File: src/rtl/mips_ctrl_pkg.sv
`default_nettype none
// ============================================================================
//  Module      : mips_ctrl_pkg
//  Description : Opcode/funct constants, ALU codes, FSM states and the
//                control-word struct shared by the MIPS control unit.
//  Revision    : 1.0 - initial release
// ============================================================================
package mips_ctrl_pkg;

    localparam logic [5:0] c_op_rtype = 6'h00;
    localparam logic [5:0] c_op_addi  = 6'h08;
    localparam logic [5:0] c_op_slti  = 6'h0A;
    localparam logic [5:0] c_op_lw    = 6'h23;
    localparam logic [5:0] c_op_sw    = 6'h2B;

    localparam logic [5:0] c_fn_sll   = 6'h00;
    localparam logic [5:0] c_fn_srl   = 6'h02;
    localparam logic [5:0] c_fn_add   = 6'h20;
    localparam logic [5:0] c_fn_sub   = 6'h22;
    localparam logic [5:0] c_fn_and   = 6'h24;
    localparam logic [5:0] c_fn_or    = 6'h25;
    localparam logic [5:0] c_fn_nor   = 6'h27;
    localparam logic [5:0] c_fn_slt   = 6'h2A;

    localparam logic [3:0] c_alu_and  = 4'b0000;
    localparam logic [3:0] c_alu_or   = 4'b0001;
    localparam logic [3:0] c_alu_add  = 4'b0010;
    localparam logic [3:0] c_alu_sub  = 4'b0110;
    localparam logic [3:0] c_alu_slt  = 4'b0111;
    localparam logic [3:0] c_alu_nor  = 4'b1100;
    localparam logic [3:0] c_alu_sll  = 4'b1000;
    localparam logic [3:0] c_alu_srl  = 4'b1001;

    typedef enum logic [2:0] {
        ST_IDLE   = 3'd0,
        ST_DECODE = 3'd1,
        ST_EXEC   = 3'd2,
        ST_MEM    = 3'd3,
        ST_WB     = 3'd4
    } state_t;

    typedef struct packed {
        logic       reg_dst;
        logic       alu_src;
        logic       shamt_sel;
        logic [3:0] alu_control;
        logic       mem_to_reg;
        logic       is_load;
        logic       is_store;
        logic       writes_reg;
        logic       illegal;
    } ctrl_word_t;

endpackage
`default_nettype wire

File: src/rtl/mips_control_unit_if.sv
`default_nettype none
// ============================================================================
//  Module      : mips_control_unit_if
//  Description : Fetch handshake and datapath control bundle of the MIPS
//                control unit. master = fetch/datapath side, slave = unit.
//  Revision    : 1.0 - initial release
// ============================================================================
interface mips_control_unit_if;
    logic [31:0] Instr_In;
    logic        Instr_Valid;
    logic        Instr_Ready;
    logic [31:0] Instr_Out;
    logic        Reg_Dst;
    logic        Reg_Write;
    logic        Alu_Src;
    logic        Shamt_Sel;
    logic [3:0]  Alu_Control;
    logic        Mem_Write;
    logic        Mem_Read;
    logic        Mem_To_Reg;
    logic        Done;
    logic        Illegal;

    modport master (
        output Instr_In, Instr_Valid,
        input  Instr_Ready, Instr_Out, Reg_Dst, Reg_Write, Alu_Src, Shamt_Sel,
               Alu_Control, Mem_Write, Mem_Read, Mem_To_Reg, Done, Illegal
    );

    modport slave (
        input  Instr_In, Instr_Valid,
        output Instr_Ready, Instr_Out, Reg_Dst, Reg_Write, Alu_Src, Shamt_Sel,
               Alu_Control, Mem_Write, Mem_Read, Mem_To_Reg, Done, Illegal
    );
endinterface
`default_nettype wire

File: src/rtl/mips_main_decoder.sv
`default_nettype none
// ============================================================================
//  Module      : mips_main_decoder
//  Description : Combinational instruction -> control word decode.
//                CTRL_SHIFT_EN enables sll/srl decoding.
//  Revision    : 1.0 - initial release
// ============================================================================
module mips_main_decoder
    import mips_ctrl_pkg::*;
(
    input  logic [31:0] i_instr,
    output ctrl_word_t  o_ctrl
);

    logic [5:0] w_opcode;
    logic [5:0] w_funct;

    assign w_opcode = i_instr[31:26];
    assign w_funct  = i_instr[5:0];

    always_comb begin
        o_ctrl = '0;
        case (w_opcode)
            c_op_rtype: begin
                o_ctrl.reg_dst    = 1'b1;
                o_ctrl.mem_to_reg = 1'b1;
                o_ctrl.writes_reg = 1'b1;
                case (w_funct)
                    c_fn_add: o_ctrl.alu_control = c_alu_add;
                    c_fn_sub: o_ctrl.alu_control = c_alu_sub;
                    c_fn_and: o_ctrl.alu_control = c_alu_and;
                    c_fn_or:  o_ctrl.alu_control = c_alu_or;
                    c_fn_nor: o_ctrl.alu_control = c_alu_nor;
                    c_fn_slt: o_ctrl.alu_control = c_alu_slt;
`ifdef CTRL_SHIFT_EN
                    c_fn_sll: begin
                        o_ctrl.alu_control = c_alu_sll;
                        o_ctrl.shamt_sel   = 1'b1;
                    end
                    c_fn_srl: begin
                        o_ctrl.alu_control = c_alu_srl;
                        o_ctrl.shamt_sel   = 1'b1;
                    end
`endif
                    default: begin
                        o_ctrl         = '0;
                        o_ctrl.illegal = 1'b1;
                    end
                endcase
                // The all-zero word retires as a NOP with no register write
                if (i_instr == 32'h0) begin
                    o_ctrl = '0;
                end
            end
            c_op_addi: begin
                o_ctrl.alu_control = c_alu_add;
                o_ctrl.alu_src     = 1'b1;
                o_ctrl.mem_to_reg  = 1'b1;
                o_ctrl.writes_reg  = 1'b1;
            end
            c_op_slti: begin
                o_ctrl.alu_control = c_alu_slt;
                o_ctrl.alu_src     = 1'b1;
                o_ctrl.mem_to_reg  = 1'b1;
                o_ctrl.writes_reg  = 1'b1;
            end
            c_op_lw: begin
                o_ctrl.alu_control = c_alu_add;
                o_ctrl.alu_src     = 1'b1;
                o_ctrl.is_load     = 1'b1;
                o_ctrl.writes_reg  = 1'b1;
            end
            c_op_sw: begin
                o_ctrl.alu_control = c_alu_add;
                o_ctrl.alu_src     = 1'b1;
                o_ctrl.is_store    = 1'b1;
            end
            default: begin
                o_ctrl.illegal = 1'b1;
            end
        endcase
    end

endmodule
`default_nettype wire

File: src/rtl/mips_control_unit.sv
`default_nettype none
// ============================================================================
//  Module      : mips_control_unit
//  Description : Multi-cycle MIPS control FSM (IDLE/DECODE/EXEC/MEM/WB).
//                CTRL_SHIFT_EN (in mips_main_decoder) enables sll/srl.
//  Revision    : 1.0 - initial release
// ============================================================================
module mips_control_unit
    import mips_ctrl_pkg::*;
#(
    parameter int unsigned MEM_WAIT = 0
)
(
    input  logic                clk,
    input  logic                rst,
    mips_control_unit_if.slave  bus
);

    localparam logic [3:0] c_mem_last = 4'(MEM_WAIT);

    state_t     r_state;
    state_t     w_next;
    logic [31:0] r_instr;
    ctrl_word_t w_dec;
    ctrl_word_t r_ctrl;
    logic [3:0] r_mem_cnt;
    logic       w_mem_last;

    logic w_ready;
    logic w_reg_write;
    logic w_mem_write;
    logic w_mem_read;
    logic w_done;
    logic w_illegal;
    logic w_sel_en;

    mips_main_decoder u_decoder (
        .i_instr (r_instr),
        .o_ctrl  (w_dec)
    );

    assign w_mem_last = (r_mem_cnt == c_mem_last);

    always_ff @(posedge clk) begin
        if (rst) begin
            r_state   <= ST_IDLE;
            r_instr   <= 32'h0;
            r_ctrl    <= '0;
            r_mem_cnt <= 4'd0;
        end else begin
            r_state <= w_next;
            if (r_state == ST_IDLE && bus.Instr_Valid) begin
                r_instr <= bus.Instr_In;
            end
            if (r_state == ST_DECODE) begin
                r_ctrl <= w_dec;
            end
            // Counter runs only while in MEM and restarts from zero on entry
            if (r_state == ST_MEM) begin
                r_mem_cnt <= r_mem_cnt + 4'd1;
            end else begin
                r_mem_cnt <= 4'd0;
            end
        end
    end

    always_comb begin
        w_next      = r_state;
        w_ready     = 1'b0;
        w_reg_write = 1'b0;
        w_mem_write = 1'b0;
        w_mem_read  = 1'b0;
        w_done      = 1'b0;
        w_illegal   = 1'b0;
        w_sel_en    = 1'b0;
        case (r_state)
            ST_IDLE: begin
                w_ready = 1'b1;
                if (bus.Instr_Valid) begin
                    w_next = ST_DECODE;
                end
            end
            ST_DECODE: begin
                if (w_dec.illegal) begin
                    w_illegal = 1'b1;
                    w_next    = ST_IDLE;
                end else begin
                    w_next = ST_EXEC;
                end
            end
            ST_EXEC: begin
                w_sel_en = 1'b1;
                if (r_ctrl.illegal) begin
                    w_next = ST_IDLE;
                end else if (r_ctrl.is_load || r_ctrl.is_store) begin
                    w_next = ST_MEM;
                end else begin
                    w_next = ST_WB;
                end
            end
            ST_MEM: begin
                w_sel_en   = 1'b1;
                w_mem_read = r_ctrl.is_load;
                if (w_mem_last) begin
                    if (r_ctrl.is_store) begin
                        w_mem_write = 1'b1;
                        w_done      = 1'b1;
                        w_next      = ST_IDLE;
                    end else begin
                        w_next = ST_WB;
                    end
                end
            end
            ST_WB: begin
                w_sel_en    = 1'b1;
                w_reg_write = r_ctrl.writes_reg;
                w_mem_read  = r_ctrl.is_load;
                w_done      = 1'b1;
                w_next      = ST_IDLE;
            end
            default: begin
                w_next = ST_IDLE;
            end
        endcase
        // Reset silences every output in the same cycle it is asserted
        if (rst) begin
            w_ready     = 1'b0;
            w_reg_write = 1'b0;
            w_mem_write = 1'b0;
            w_mem_read  = 1'b0;
            w_done      = 1'b0;
            w_illegal   = 1'b0;
            w_sel_en    = 1'b0;
        end
    end

    assign bus.Instr_Ready = w_ready;
    assign bus.Instr_Out   = r_instr;
    assign bus.Reg_Write   = w_reg_write;
    assign bus.Mem_Write   = w_mem_write;
    assign bus.Mem_Read    = w_mem_read;
    assign bus.Done        = w_done;
    assign bus.Illegal     = w_illegal;
    assign bus.Reg_Dst     = w_sel_en & r_ctrl.reg_dst;
    assign bus.Alu_Src     = w_sel_en & r_ctrl.alu_src;
    assign bus.Shamt_Sel   = w_sel_en & r_ctrl.shamt_sel;
    assign bus.Alu_Control = w_sel_en ? r_ctrl.alu_control : 4'b0000;
    assign bus.Mem_To_Reg  = w_sel_en & r_ctrl.mem_to_reg;

endmodule
`default_nettype wire

File: src/flat_wrapper.sv
// flat-port wrapper written by rule: the top's interface ports become plain ports
module mips_control_unit_flat import mips_ctrl_pkg::*;
#(
    parameter int unsigned MEM_WAIT = 0
)
  (clk, rst, bus_Instr_In, bus_Instr_Valid, bus_Instr_Ready, bus_Instr_Out, bus_Reg_Dst, bus_Reg_Write, bus_Alu_Src, bus_Shamt_Sel, bus_Alu_Control, bus_Mem_Write, bus_Mem_Read, bus_Mem_To_Reg, bus_Done, bus_Illegal);
  mips_control_unit_if bus_i ();
  input  logic clk;
  input  logic rst;
  input wire logic [$bits(bus_i.Instr_In)-1:0] bus_Instr_In;
  input wire logic [$bits(bus_i.Instr_Valid)-1:0] bus_Instr_Valid;
  output wire logic [$bits(bus_i.Instr_Ready)-1:0] bus_Instr_Ready;
  output wire logic [$bits(bus_i.Instr_Out)-1:0] bus_Instr_Out;
  output wire logic [$bits(bus_i.Reg_Dst)-1:0] bus_Reg_Dst;
  output wire logic [$bits(bus_i.Reg_Write)-1:0] bus_Reg_Write;
  output wire logic [$bits(bus_i.Alu_Src)-1:0] bus_Alu_Src;
  output wire logic [$bits(bus_i.Shamt_Sel)-1:0] bus_Shamt_Sel;
  output wire logic [$bits(bus_i.Alu_Control)-1:0] bus_Alu_Control;
  output wire logic [$bits(bus_i.Mem_Write)-1:0] bus_Mem_Write;
  output wire logic [$bits(bus_i.Mem_Read)-1:0] bus_Mem_Read;
  output wire logic [$bits(bus_i.Mem_To_Reg)-1:0] bus_Mem_To_Reg;
  output wire logic [$bits(bus_i.Done)-1:0] bus_Done;
  output wire logic [$bits(bus_i.Illegal)-1:0] bus_Illegal;
  assign bus_i.Instr_In = bus_Instr_In;
  assign bus_i.Instr_Valid = bus_Instr_Valid;
  assign bus_Instr_Ready = bus_i.Instr_Ready;
  assign bus_Instr_Out = bus_i.Instr_Out;
  assign bus_Reg_Dst = bus_i.Reg_Dst;
  assign bus_Reg_Write = bus_i.Reg_Write;
  assign bus_Alu_Src = bus_i.Alu_Src;
  assign bus_Shamt_Sel = bus_i.Shamt_Sel;
  assign bus_Alu_Control = bus_i.Alu_Control;
  assign bus_Mem_Write = bus_i.Mem_Write;
  assign bus_Mem_Read = bus_i.Mem_Read;
  assign bus_Mem_To_Reg = bus_i.Mem_To_Reg;
  assign bus_Done = bus_i.Done;
  assign bus_Illegal = bus_i.Illegal;
  mips_control_unit #(.MEM_WAIT(MEM_WAIT)) u_core (.clk(clk), .rst(rst), .bus(bus_i));
endmodule
File: config.mk
export PLATFORM = ihp-sg13g2
export DESIGN_NAME = mips_control_unit_flat
export DESIGN_NICKNAME = d
export VERILOG_FILES = /design/src/rtl/mips_ctrl_pkg.sv /design/src/rtl/mips_control_unit_if.sv /design/src/rtl/mips_main_decoder.sv /design/src/rtl/mips_control_unit.sv /design/src/flat_wrapper.sv
export SDC_FILE = /design/constraint.sdc
export NUM_CORES = 1
export LEC_CHECK = 0
export BUFFER_PORTS_ARGS = -buffer_cell sg13g2_buf_2
export CAP_MARGIN = 15
export CORE_MARGIN = 25
export CORE_UTILIZATION = 52
export CTS_CLUSTER_DIAMETER = 200
export DETAILED_ROUTE_END_ITERATION = 7
export PLACE_DENSITY = 0.81
export SYNTH_ARGS = -nofsm -noshare
export SYNTH_HDL_FRONTEND = slang
export SYNTH_SLANG_ARGS = --single-unit
File: constraint.sdc
create_clock -name clk -period 1.1 [get_ports clk]
set_input_delay 0.11 -clock clk [delete_from_list [all_inputs] [get_ports clk]]
set_output_delay 0.11 -clock clk [all_outputs]
set_load 0.005 [all_outputs]
; Word-level counts from Yosys, hierarchy flattened
; Index checks and enable logic that the tools add are counted.
[word_totals]
reg_bits = 51
latchBits = 0
ram_bits = 0
rom_bits = 0
input_bits = 35
output_inout_bits = 46
word_cells = 87
mem_count = 0
[classes]
add_sub_neg = 1
multipliers = 0
div = 0
n_lt_le_gt_ge = 0
eq_ne = 16
shifts = 0
n_mux = 38
bitwise_logic = 5
reduce_logical = 15
[ops]
columns = op, count
row1 = $eq A6 B6 Y1 const B, 8
row2 = $logic_not A32 Y1, 1
row3 = $pmux W4 S5, 1
row4 = $mux W1, 18
row5 = $mux W3, 6
row6 = $pmux W1 S2, 7
row7 = $eq A6 B4 Y1 const B, 2
row8 = $mux W12, 1
row9 = $pmux W3 S4, 1
row10 = $pmux W4 S3, 1
row11 = $reduce_or A3 Y1, 3
row12 = $eq A3 B2 Y1 const B, 2
row13 = $logic_not A6 Y1, 1
row14 = $reduce_or A2 Y1, 3
row15 = $reduce_or A6 Y1, 1
row16 = $mux W5, 1
row17 = $add A4 B1 Y4 const B, 1
row18 = $and A1 B1 Y1, 4
row19 = $logic_not A4 Y1, 1
row20 = $mux W4, 1
row21 = $reduce_or A4 Y1, 1
row22 = $eq A3 B1 Y1 const B, 1
row23 = $eq A3 B3 Y1 const B, 1
row24 = $logic_not A3 Y1, 1
row25 = other kinds (7), 7

; Depth between registers and ports, before layout
; Gate-level depths: netlist (run 1).
[logic_depth]
depth_word = 8
mapped_depth = 7
ltp_nobuf = 5

; By module
; Synthesis (run 1) repeated with hierarchy kept, for this count alone.
[unflattened]
hier_cells = 305
hier_area_um2 = 5056.7
[by_module_without_submodules]
columns = mod, n_inst, cells_per_inst, area_per_inst_um2, seq_area_each_um2
row1 = mips_control_unit, 1, 257, 4588.6, 2498.4
row2 = mips_main_decoder, 1, 48, 468.1, 0.0

; Least setup slack after synthesis (run 1)
; OpenSTA, ideal clock, no wires.
[synth_path]
kind = register to register
from = reg u_core.r_instr[26], in the netlist u_core.bus.Instr_Out[26]
to = reg u_core.r_ctrl[0] (netlist bit)
setup_ps = 123
arrival_time_ps = 843
t_required_ps = 977
slack_ps = 134
stages_incl_launch_ff = 6
path_buffers = 0
period_less_slack_ps = 966
cell_sequence = dfrbpq_1 > nor4_2 > nand4_1 > nor4_2 > or3_1 > o21ai_1
[synth_via]
elab_chain_len = 3
elab_cells_between_ends = 9
cone_classes = 4 x eq/ne / 2 x mux / 3 x reduce/logical
[synth_lines]
columns = element, line
row1 = "start, declared", mips_control_unit.sv:23  ; logic [31:0] r_instr;
row2 = "start signal, assigned", mips_control_unit.sv:53  ; r_instr <= bus.Instr_In;
row3 = $logic_not A32 Y1 (tied with other cells), mips_main_decoder.sv:51  ; if (i_instr == 32'h0) begin
row4 = $mux W12 or $reduce_or A4 Y1 (tied branches), n/a
row5 = $pmux W1 S2 *, mips_main_decoder.sv:23  ; case (w_opcode)
row6 = "end signal, assigned", mips_control_unit.sv:56  ; r_ctrl <= w_dec;
row7 = "end, declared", mips_control_unit.sv:25  ; ctrl_word_t r_ctrl;
; Every way passes the cells marked *; elsewhere a longest branch is shown, timed or not.
; A chain may end at the register's enable or synchronous reset.

; Worst setup path after layout (run 1)
[layout_path]
from = reg u_core.r_instr[26], in the netlist u_core.bus.Instr_Out[26]
to = out bus_Illegal
[layout_via]
elab_chain_len = 6
elab_cells_between_ends = 12
cone_classes = 4 x eq/ne / 5 x mux / 3 x reduce/logical
[layout_lines]
columns = element, line
row1 = $logic_not A32 Y1 (tied with other cells), mips_main_decoder.sv:51
row2 = $mux W12 or $reduce_or A4 Y1 (tied branches), n/a
row3 = $pmux W1 S2 *, mips_main_decoder.sv:23
row4 = $mux W1 *, mips_control_unit.sv:84  ; if (w_dec.illegal) begin
row5 = $mux W1 *, mips_control_unit.sv:76  ; case (r_state)
row6 = $mux W1 *, mips_control_unit.sv:126  ; if (rst) begin
row7 = "end, declared", flat_wrapper.sv:23  ; output wire logic [$bits(bus_i.Illegal)-1:0] bus_Illegal;
; Marked as above.

==> results.rst, run 1 <==
.. list-table::
   :header-rows: 1

   * - Metric
     - Value
   * - Run status
     - finished, violations left
   * - Violated checks
     - setup timing
   * - Final Wtd Congestion
     - 0.535
   * - DRC violation count after routing
     - 0
   * - DIE AREA
     - 20700 um2
   * - GRT Total Usage
     - 7.35%
   * - Final Max Slew Viols
     - 0
   * - Number of global-route vias before repair
     - 2597
   * - Iter 0 DRT Violations
     - 177
   * - Reg-to-reg setup timing slack
     - -200 ps
   * - Detailed placer's ending HPWL
     - 8820 um
   * - Post-synth top cells
     - nand2_1, dfrbpq_1, a21oi_1, nor2_1
   * - Kind of cell adding the most delay to the critical path
     - simple AND/OR/NAND/NOR gates
   * - Ys Warns
     - 1
   * - Area taken by flip-flops and latches
     - 2470 um2
   * - Number of nets still failing antenna checks after routing
     - 0
   * - Antenna violations before repair
     - 0
   * - Clock tree from TritonCTS
     - done
   * - List of cells traversed by the critical path
     - nor4_2 > buf_2 > and3_1 > and2_1 > or3_1 > nor2_1 > buf_2
   * - Leakage
     - 160 nW
   * - Tightest Pin Transition
     - 201 ps
   * - Pins over their fanout limit
     - 0
   * - I/O pin cnt
     - 81
   * - Buffers added on ports
     - 79
   * - Top achievable clock speed
     - 763 MHz
   * - Most used flip-flop cell after synthesis
     - dfrbpq_1
   * - First-pass detailed-route iteration total
     - 4
   * - Ratio of cells with drive above 1 in the final layout
     - 27.1%
   * - CORE AREA
     - 8450 um2
   * - Kind of capture point of the worst setup path
     - output port
   * - Global-route wire length before repair
     - 16700 um
   * - Destination of the worst hold path
     - u_core.bus.Instr_Out[20]$_SDFFE_PP0P_
   * - Total grt overflow
     - 0
   * - Pin count of the biggest net entering global routing
     - 9
   * - Max-cap check violation count
     - 0
   * - Mean instance size in the synthesized netlist
     - 16.2 um2
   * - Unique cell type count in the Yosys netlist
     - 30
   * - Tmin final
     - 1310 ps
   * - Source-to-sink clock delay at the later pin of the worst-skew pair
     - 230 ps
   * - Post-layout worst setup margin
     - -210 ps
   * - Hold Path Depth
     - 3
   * - Max-slew headroom at the worst pin
     - 92.0%
   * - Cell accounting for the most synthesized area
     - dfrbpq_1
   * - Average wire per cell in the routed design
     - 22.6 um
   * - Final worst-path cycle share
     - 119%
   * - Reg-to-reg critical path endpoint
     - u_core.r_state[1]$_SDFFE_PP0P_
   * - HP Class
     - input pin to flop
   * - Clock Pin Slew Worst Setup and Hold Paths
     - 50 ps
   * - Top cells by area, synth
     - dfrbpq_1, nand2_1, a21oi_1
   * - Startpoint of the worst-slack reg-to-reg timing path
     - u_core.bus.Instr_Out[1]$_SDFFE_PP0P_
   * - Setup CP Type
     - flop to output port
   * - Worst r2r path cells
     - 10
   * - Hold violation total from the final report
     - 0
   * - Number of placement rows
     - 24
   * - Number of buffers and inverters on the critical path
     - 2
   * - Relative area change from synthesis to final layout
     - 40.2%
   * - Total Power Consumption
     - 3.77 mW
   * - Worst-case vdd ir drop
     - 13.1 mV
   * - Unrepaired setup endpoints after global routing
     - yes
   * - Cts hold-fix bufs
     - 0
   * - Die X
     - 144 um
   * - Final routed wirelength across all metal layers
     - 11200 um
   * - Arrival time worst endpoint
     - 1200 ps
   * - Aggregate negative setup slack
     - -453 ps
   * - Required arrival time at the worst endpoint
     - 990 ps
   * - Critical Path Max Stage Delay
     - 190 ps
   * - Pwr per Cell Area
     - 587 nW/um2
   * - Worst Setup Start Kind
     - flop
   * - Dominant cell type by count on the critical path
     - buf_2
   * - Die Ht
     - 144 um
   * - Starting Density
     - 54.2%
   * - Startpoint of the lowest-slack hold path
     - bus_Instr_In[20]
   * - Number of tap cells added at floorplan
     - 0
   * - Final setup viols
     - 5
   * - Count of filler cells inserted in the layout
     - 395
   * - CTS H-Tree Depth
     - 3
   * - Hold WS
     - 44.4 ps
   * - Maximum number of buffers from clock root to sink
     - 2
   * - Most frequently used cell type in the post-synthesis netlist
     - nand2_1
   * - Antenna Diode Count
     - 0
   * - TritonCTS Sinks
     - 50
   * - Post-synthesis instance area
     - 4580 um2
   * - Vias post-DR
     - 2589
   * - Clock root buffer
     - buf_4
   * - Total number of nets in the final design
     - 526
   * - Average vias per placed instance
     - 5.23
   * - Proportion of netlist area held by the largest area contributor
     - 53.5%
   * - Count of state elements after synthesis
     - 50
   * - Slowest stage cell, crit path
     - dfrbpq_2
   * - Post-synthesis instance total
     - 282
   * - Clock tree skew after final layout
     - 3.81 ps
   * - Number of buffers inserted during clock tree synthesis
     - 9
   * - Sequential area share after synthesis
     - 53.5%
   * - Crit path max fanout
     - 2
   * - Post-route cell area
     - 6420 um2
   * - Area of the multi-input gates
     - 1970 um2
   * - Placed instance area
     - 5870 um2
[worst max-delay path by stage]
| stage | startpoint | endpoint | slack, ps | depth (start not counted) |
|---|---|---|---|---|
| 2_1_floorplan | u_core.bus.Instr_Out[26]$_SDFFE_PP0P_ | u_core.r_ctrl[0]$_SDFFE_PP0P_ | 130 | 5 |
| 3_3_place_gp | u_core.bus.Instr_Out[6]$_SDFFE_PP0P_ | bus_Illegal | 6 | 6 |
| 3_5_place_dp | u_core.bus.Instr_Out[3]$_SDFFE_PP0P_ | bus_Illegal | -10 | 6 |
| 4_1_cts | u_core.bus.Instr_Out[26]$_SDFFE_PP0P_ | bus_Illegal | -200 | 6 |
| 5_1_grt | u_core.bus.Instr_Out[7]$_SDFFE_PP0P_ | bus_Illegal | -320 | 6 |
| 6_report | u_core.bus.Instr_Out[26]$_SDFFE_PP0P_ | bus_Illegal | -210 | 7 |
[stage by stage]
stage	worst slack, ps	utilization, %	instances
after global routing	-319	76.0	495
after global placement	6.08	69.5	452
final	-210	76.0	495
after CTS	-195	73.4	481
after detailed placement	-12.5	69.5	452
after floorplan	134	-	331
[placed cells by master (no fill, tap or decap), types with 3 or more instances in the layout]
cell      netlist  final
and2_1          9      9
o21ai_1         6      6
buf_2           2     90
buf_4           1     12
a221oi_1        3      3
dfrbpq_1       50     41
tiehi           1     50
nand4_1         4      4
buf_1           7     70
nor2b_2         2      3
nand3b_1        5      5
nor3_1          9      7
a21oi_2         0      3
a21oi_1        42     39
nand3_1         7      7
nor4_2          3      9
inv_1           6     12
dfrbpq_2        0      9
nor2_1         15     14
nand2b_1        4      3
nor4_1          9      3
nand2_1        79     77
[flip-flops by register name, indices dropped and copies added, names as in the netlist]
register	flops
u_core.bus.Instr_Out	32
u_core.r_ctrl	11
u_core.r_mem_cnt	4
u_core.r_state	3
[area by class of cell]
class                   instances  share of cell area (%)
inverters                       6                   0.509
flip-flops and latches         50                    38.4
clock buffers                   9                    2.04
clock inverters                 6                   0.509
tie cells                      51                    5.77
repair buffers                165                    22.1
multi-input cells             208                    30.7
[metal layers]
| layer | GRT usage [%] | vias up | routed length (um) |
|---|---|---|---|
| Metal3 | 10.4 | 74 | 4470 |
| Metal2 | 20.3 | 1145 | 6260 |
| Metal5 | 0 | - | 0 |
| Metal4 | 0 | 0 | 437 |
| Metal1 | - | 1370 | - |
[cell families after synthesis]
logic type	Yosys count	synth area share, %
simple gates	152	28.5
flops	50	53.5
compound gates	52	10.7
other cells	2	0.317
buf+inv	22	5.63
mux	1	0.397
xor+xnor	3	0.952
[repair_timing]
| action | CTS | global route |
|---|---|---|
| gates resized for setup | 12 | 26 |
| pin swaps | 7 | 19 |
| setup buffers | 14 | 15 |
| endpoints found under the setup margin | 11 | 34 |
[worst min-delay path: stages]
cell	delay [ps]
buf_2	60
nand2_1	30
a21oi_1	50
[where the power goes]
group          internal [mW]  total (mW)  switching (mW)
Combinational          0.218       0.454           0.236
Clock                  0.318       0.712           0.394
Sequential              2.56        2.60          0.0419
Total                   3.10        3.77           0.672
Note: power is estimated with default switching activity, not from simulation.
==> run 2, diff against run 1 <==
Settings changed: MAX_ROUTING_LAYER set to Metal4.
==> run 2 against run 1 <==
The run still ends with setup timing unresolved. Sequential share of layout area stayed put. First-iteration DRC count is 2.8% lower. Clock power hardly changed. Critical path depth unchanged. Combinational power about the same. Global-route usage grew 2.9 points. Sequential power barely moved. Utilization did not move. Maximum frequency down 0.35%. Final area unchanged. Hold slack got worse by 3.8 ps. Final cell count unchanged. Critical path type unchanged.
==> results.rst, run 2 (same netlist as run 1, synthesis figures left out) <==
.. list-table::
   :header-rows: 1

   * - Metric
     - Value
   * - Leakage
     - 160 nW (unchanged)
   * - Global-route wire length before repair
     - 16800 um (+0.69%)
   * - Hold violation total from the final report
     - 0 (unchanged)
   * - Max-cap check violation count
     - 0 (unchanged)
   * - Number of buffers and inverters on the critical path
     - 2 (unchanged)
   * - GRT Total Usage
     - 10.2% (+2.9 points)
   * - Switching share of total power
     - 17.9% (+0.090 points)
   * - Post-layout worst setup margin
     - -215 ps (-4.62 ps)
   * - Max-slew headroom at the worst pin
     - 91.9% (about the same)
   * - Clock tree skew after final layout
     - 4.26 ps (+0.449 ps)
   * - Die Ht
     - 144 um (unchanged)
   * - Most frequent standard cell in the layout excluding fill and tap cells
     - buf_2
   * - Buffers added on ports
     - 79 (unchanged)
   * - Total number of cells along the worst setup path
     - 7 (unchanged)
   * - DIE AREA
     - 20700 um2 (unchanged)
   * - Relative contribution of sequential cells to total power
     - 69.0% (about the same)
   * - Clock network fraction of total power
     - 18.9% (about the same)
   * - TritonCTS Sinks
     - 50 (unchanged)
   * - Final worst-path cycle share
     - 120% (+0.42 points)
   * - Die X
     - 144 um (unchanged)
   * - Violated checks
     - setup timing
   * - First-pass detailed-route iteration total
     - 4 (unchanged)
   * - Pins over their fanout limit
     - 0 (unchanged)
   * - Utilization after layout
     - 76.0% (unchanged)
   * - Total number of nets in the final design
     - 526 (unchanged)
   * - Antenna Diode Count
     - 0 (unchanged)
   * - Ratio of cells with drive above 1 in the final layout
     - 27.1% (unchanged)
   * - Clock root buffer
     - buf_4
   * - Tmin final
     - 1320 ps (+4.62 ps)
   * - Number of tap cells added at floorplan
     - 0 (unchanged)
   * - DRC violation count after routing
     - 0 (unchanged)
   * - List of cells traversed by the critical path
     - nor4_2 > buf_2 > and3_1 > and2_1 > or3_1 > nor2_1 > buf_2
   * - Pin count of the biggest net entering global routing
     - 9 (unchanged)
   * - Final Max Slew Viols
     - 0 (unchanged)
   * - Final setup viols
     - 5 (unchanged)
   * - Source-to-sink clock delay at the later pin of the worst-skew pair
     - 230 ps (about the same)
   * - Worst r2r path cells
     - 10 (unchanged)
   * - Number of placement rows
     - 24 (unchanged)
   * - Arrival time worst endpoint
     - 1210 ps (about the same)
   * - CORE AREA
     - 8450 um2 (unchanged)
   * - Hold Path Depth
     - 3 (unchanged)
   * - Vias post-DR
     - 2579 (-0.39%)
   * - Maximum number of buffers from clock root to sink
     - 2 (unchanged)
   * - Top achievable clock speed
     - 760 MHz (-0.35%)
   * - Final Wtd Congestion
     - 0.664 (+24%)
   * - Slowest stage cell, crit path
     - dfrbpq_2
   * - Relative area change from synthesis to final layout
     - 40.2% (unchanged)
   * - Net load switching power
     - 676 uW (+0.61%)
   * - Average vias per placed instance
     - 5.21 (-0.39%)
   * - Tightest Pin Transition
     - 203 ps (+1.98 ps)
   * - Dominant cell type by count on the critical path
     - buf_2
   * - Number of buffers inserted during clock tree synthesis
     - 9 (unchanged)
   * - Int Power
     - 3.10 mW (about the same)
   * - Clock Pin Slew Worst Setup and Hold Paths
     - 50 ps (about the same)
   * - Setup CP Type
     - flop to output port
   * - Clock tree from TritonCTS
     - done
   * - Iter 0 DRT Violations
     - 172 (-2.8%)
   * - Run status
     - finished, violations left
   * - Kind of cell adding the most delay to the critical path
     - simple AND/OR/NAND/NOR gates
   * - Critical Path Max Stage Delay
     - 190 ps (about the same)
   * - Count of filler cells inserted in the layout
     - 395 (unchanged)
   * - Detailed placer's ending HPWL
     - 8820 um (unchanged)
   * - Kind of capture point of the worst setup path
     - output port
   * - Average wire per cell in the routed design
     - 22.6 um (+0.25%)
   * - Starting Density
     - 54.2% (unchanged)
   * - Crit path max fanout
     - 2 (unchanged)
   * - Pwr per Cell Area
     - 588 nW/um2 (+0.11%)
   * - Number of global-route vias before repair
     - 2604 (+0.27%)
   * - Post-Place Worst Slack
     - -12.5 ps (unchanged)
   * - Comb pwr share
     - 12.1% (about the same)
   * - Largest register FFs
     - 32 (unchanged)
   * - I/O pin cnt
     - 81 (unchanged)
   * - Final routed wirelength across all metal layers
     - 11200 um (+0.25%)
   * - Antenna violations before repair
     - 0 (unchanged)
   * - Total grt overflow
     - 0 (unchanged)
   * - Unrepaired setup endpoints after global routing
     - yes
   * - CTS H-Tree Depth
     - 3 (unchanged)
   * - Worst-case vdd ir drop
     - 13.1 mV (about the same)
   * - Commonest cells after routing, fill and taps aside
     - buf_2, nand2_1, buf_1, tiehi, dfrbpq_1
   * - HP Class
     - input pin to flop
   * - Required arrival time at the worst endpoint
     - 990 ps (about the same)
   * - Worst Setup Start Kind
     - flop
   * - Number of nets still failing antenna checks after routing
     - 0 (unchanged)
## run 2: cell counts in the layout (fill, tap and decap cells not counted)
Identical to the previous run, type by type.
## run 2: area by class of cell
| type | count | area, um2 | share of cell area (%) |
|---|---|---|---|
| clock inverters | 6 | 32.7 | 0.509 |
| tie cells | 51 | 370 | 5.77 |
| inverters | 6 | 32.7 | 0.509 |
| multi-input cells | 208 | 1970 | 30.7 |
| repair buffers | 165 | 1420 | 22.1 |
| flip-flops and latches | 50 | 2470 | 38.4 |
| clock buffers | 9 | 131 | 2.04 |
## run 2: worst paths after layout
kind | endpoint | from | slack (ps)
min reg2reg | u_core.r_ctrl[11]$_SDFFE_PP0P_ | u_core.r_ctrl[11]$_SDFFE_PP0P_ | 310
max reg2reg | u_core.r_state[1]$_SDFFE_PP0P_ | u_core.bus.Instr_Out[1]$_SDFFE_PP0P_ | -200
min | u_core.bus.Instr_Out[20]$_SDFFE_PP0P_ | bus_Instr_In[20] | 40
max | bus_Illegal | u_core.bus.Instr_Out[26]$_SDFFE_PP0P_ | -220
## run 2: metal layers
metal	GRT usage [%]	vias to the layer above	wire length, um
Metal1	-	1367	-
Metal2	20.2	1154	6440
Metal3	10.4	58	4500
Metal4	0	0	261
Metal5	-	-	0
## run 2: through the flow
step | setup TNS, ps | total power, mW | hold WS [ps] | cells | area (um2)
floorplan | 0 | 2.84 | 209 | 331 | 4930
global placement | 0 | 3.01 | 280 | 452 | 5870
detailed placement | -12.5 | 3.03 | 280 | 452 | 5870
CTS | -407 | 3.76 | 30.3 | 481 | 6200
global route | -1660 | 3.92 | 23.0 | 495 | 6420
finish | -478 | 3.77 | 40.6 | 495 | 6420
## run 2: timing repair
item / in CTS / in global routing
hold buffers: 0 / 0
setup endpoints to repair: 11 / 34
setup buffers: 14 / 15
pin swaps: 7 / 19
gates resized for setup: 12 / 26
cloned: 0 / 0
## run 2: worst min-delay path, stage by stage
cell     delay [ps]
buf_2            60
nand2_1          30
a21oi_1          50
## run 2: power groups by stage
stage	Clock (mW)	Combinational, mW	Sequential [mW]
CTS	0.740	0.421	2.60
detailed placement	0	0.401	2.63
global route	0.804	0.508	2.61
global placement	0	0.390	2.62
floorplan	0	0.213	2.63
finish	0.713	0.456	2.60
==> run 3, diff against run 2 <==
Settings changed: BUFFER_PORTS_ARGS -buffer_cell sg13g2_buf_2 to -buffer_cell sg13g2_buf_4.
==> run 3 against run 2 <==
The run still ends with setup timing unresolved. Final area rose by 6.4%. Utilization rose by 4.9 points. Clock skew rose by 1.5 ps. Flip-flop and latch count did not move. Largest cell class unchanged.
==> results.rst, run 3 (same netlist as run 1, synthesis figures left out) <==
.. list-table::
   :header-rows: 1

   * - Metric
     - Value
   * - Run status
     - finished, violations left
   * - Violated checks
     - setup timing
   * - Post-layout worst setup margin
     - -217 ps (-2.32 ps)
   * - Final setup viols
     - 19 (+14)
   * - Number of global-route vias before repair
     - 2533 (-2.7%)
   * - DIE AREA
     - 20700 um2 (unchanged)
   * - Final Wtd Congestion
     - 0.663 (-0.14%)
   * - Hold WS
     - 43.9 ps (+3.31 ps)
   * - Source-to-sink clock delay at the later pin of the worst-skew pair
     - 230 ps (about the same)
   * - Iter 0 DRT Violations
     - 162 (-5.8%)
   * - Top achievable clock speed
     - 759 MHz (-0.18%)
   * - CORE AREA
     - 8450 um2 (unchanged)
   * - Relative area change from synthesis to final layout
     - 49.3%
   * - Buffers added on ports
     - 79 (unchanged)
   * - Tightest Pin Transition
     - 239 ps (+36.1 ps)
   * - Die Ht
     - 144 um (unchanged)
   * - Detailed placer's ending HPWL
     - 8750 um (-0.77%)
   * - Antenna violations before repair
     - 0 (unchanged)
   * - I/O pin cnt
     - 81 (unchanged)
   * - Commonest cells after routing, fill and taps aside
     - buf_4, nand2_1, buf_1, tiehi, a21oi_1
   * - Vias post-DR
     - 2540 (-1.5%)
   * - Max-slew headroom at the worst pin
     - 90.4% (-1.4 points)
   * - Kind of capture point of the worst setup path
     - output port
   * - Cts hold-fix bufs
     - 0 (unchanged)
   * - Number of buffers inserted during clock tree synthesis
     - 9 (unchanged)
   * - Clock root buffer
     - buf_4
   * - GRT Total Usage
     - 10.2% (unchanged)
   * - Tmin final
     - 1320 ps (+2.32 ps)
   * - Total number of nets in the final design
     - 517 (-1.7%)
   * - DRC violation count after routing
     - 0 (unchanged)
   * - Total Power Consumption
     - 3.83 mW (+1.6%)
   * - Average wire per cell in the routed design
     - 23.0 um (+1.8%)
   * - Placed cells
     - 450 (-0.44%)
   * - Global-route wire length before repair
     - 16500 um (-1.7%)
   * - Max-cap check violation count
     - 0 (unchanged)
   * - Final Max Slew Viols
     - 0 (unchanged)
   * - Crit path max fanout
     - 4 (+2)
   * - Number of nets still failing antenna checks after routing
     - 0 (unchanged)
   * - Largest register FFs
     - 32 (unchanged)
   * - Worst Setup Start Kind
     - flop
   * - Die X
     - 144 um (unchanged)
   * - Hold violation total from the final report
     - 0 (unchanged)
   * - Pwr per Cell Area
     - 561 nW/um2 (-4.6%)
   * - Antenna Diode Count
     - 0 (unchanged)
   * - Finished Layout Cells
     - 486 (-1.8%)
   * - HP Class
     - input pin to flop
   * - Clock tree from TritonCTS
     - done
   * - Clock Pin Slew Worst Setup and Hold Paths
     - 50 ps (about the same)
   * - Setup CP Type
     - flop to output port
   * - Final worst-path cycle share
     - 120% (+0.21 points)
   * - Clock tree skew after final layout
     - 5.73 ps (+1.46 ps)
   * - Pins over their fanout limit
     - 0 (unchanged)
   * - Worst-case vdd ir drop
     - 6.02 mV (-54%)
   * - Number of tap cells added at floorplan
     - 0 (unchanged)
   * - Unrepaired setup endpoints after global routing
     - yes
   * - TritonCTS Sinks
     - 50 (unchanged)
   * - Final routed wirelength across all metal layers
     - 11200 um (about the same)
   * - Average vias per placed instance
     - 5.23 (+0.31%)
   * - Total grt overflow
     - 0 (unchanged)
   * - Required arrival time at the worst endpoint
     - 990 ps (about the same)
   * - Arrival time worst endpoint
     - 1210 ps (about the same)
   * - Pin count of the biggest net entering global routing
     - 9 (unchanged)
   * - Utilization after layout
     - 80.9% (+4.9 points)
   * - Most frequent standard cell in the layout excluding fill and tap cells
     - buf_4
   * - Starting Density
     - 54.2% (unchanged)
   * - CTS H-Tree Depth
     - 3 (unchanged)
   * - Number of placement rows
     - 24 (unchanged)
   * - First-pass detailed-route iteration total
     - 4 (unchanged)
   * - Leakage
     - 149 nW (-6.9%)
   * - Maximum number of buffers from clock root to sink
     - 2 (unchanged)
   * - Ratio of cells with drive above 1 in the final layout
     - 27.6% (+0.50 points)
## run 3: final timing paths
kind	from	cells after the start	endpoint	slack, ps
max	u_core.bus.Instr_Out[30]$_SDFFE_PP0P_	7	bus_Illegal	-220
min	bus_Instr_In[27]	3	u_core.bus.Instr_Out[27]$_SDFFE_PP0P_	40
max reg2reg	u_core.bus.Instr_Out[30]$_SDFFE_PP0P_	7	u_core.r_ctrl[1]$_SDFFE_PP0P_	-40
min reg2reg	u_core.r_ctrl[10]$_SDFFE_PP0P_	2	u_core.r_ctrl[10]$_SDFFE_PP0P_	300
## run 3: stage by stage
stage	setup slack, ps	cell area (um2)	setup TNS (ps)
final	-217	6830	-755
after global routing	-317	6830	-4330
after CTS	-227	6600	-425
after detailed placement	-36.2	6300	-179
after global placement	-5.43	6280	-5.43
after floorplan	134	4930	0
## run 3: report_power, final
group	internal, mW	switching (mW)
combinational	0.275	0.238
clock	0.318	0.398
sequential	2.56	0.0426
## run 3: cell type report
type	instances	area [um2]
Clock buffer	9	131
Clock inverter	6	32.7
Fill cell	365	1620
Inverter	6	32.7
Multi-Input combinational cell	208	1950
Sequential cell	50	2470
Tie cell	51	370
Timing Repair Buffer	156	1840
## run 3: routing by layer
metal | global-route usage (%) | vias to the layer above | routed length (um)
Metal1 | - | 1347 | -
Metal5 | - | - | 0
Metal2 | 19.9 | 1122 | 6330
Metal4 | 0.0687 | 0 | 364
Metal3 | 10.5 | 71 | 4490
## run 3: timing repair
item,in CTS,in global routing
endpoints found under the setup margin,12,40
resized for setup,12,33
pin swaps,8,20
setup buffers,10,16
## run 3: worst max-delay path, cell delays in order (launching register included)
cell and delay (ps):
dfrbpq_2 190, nor4_2 160, buf_2 120, and3_1 150
and2_1 120, or3_1 110, nor2_1 40, buf_4 80
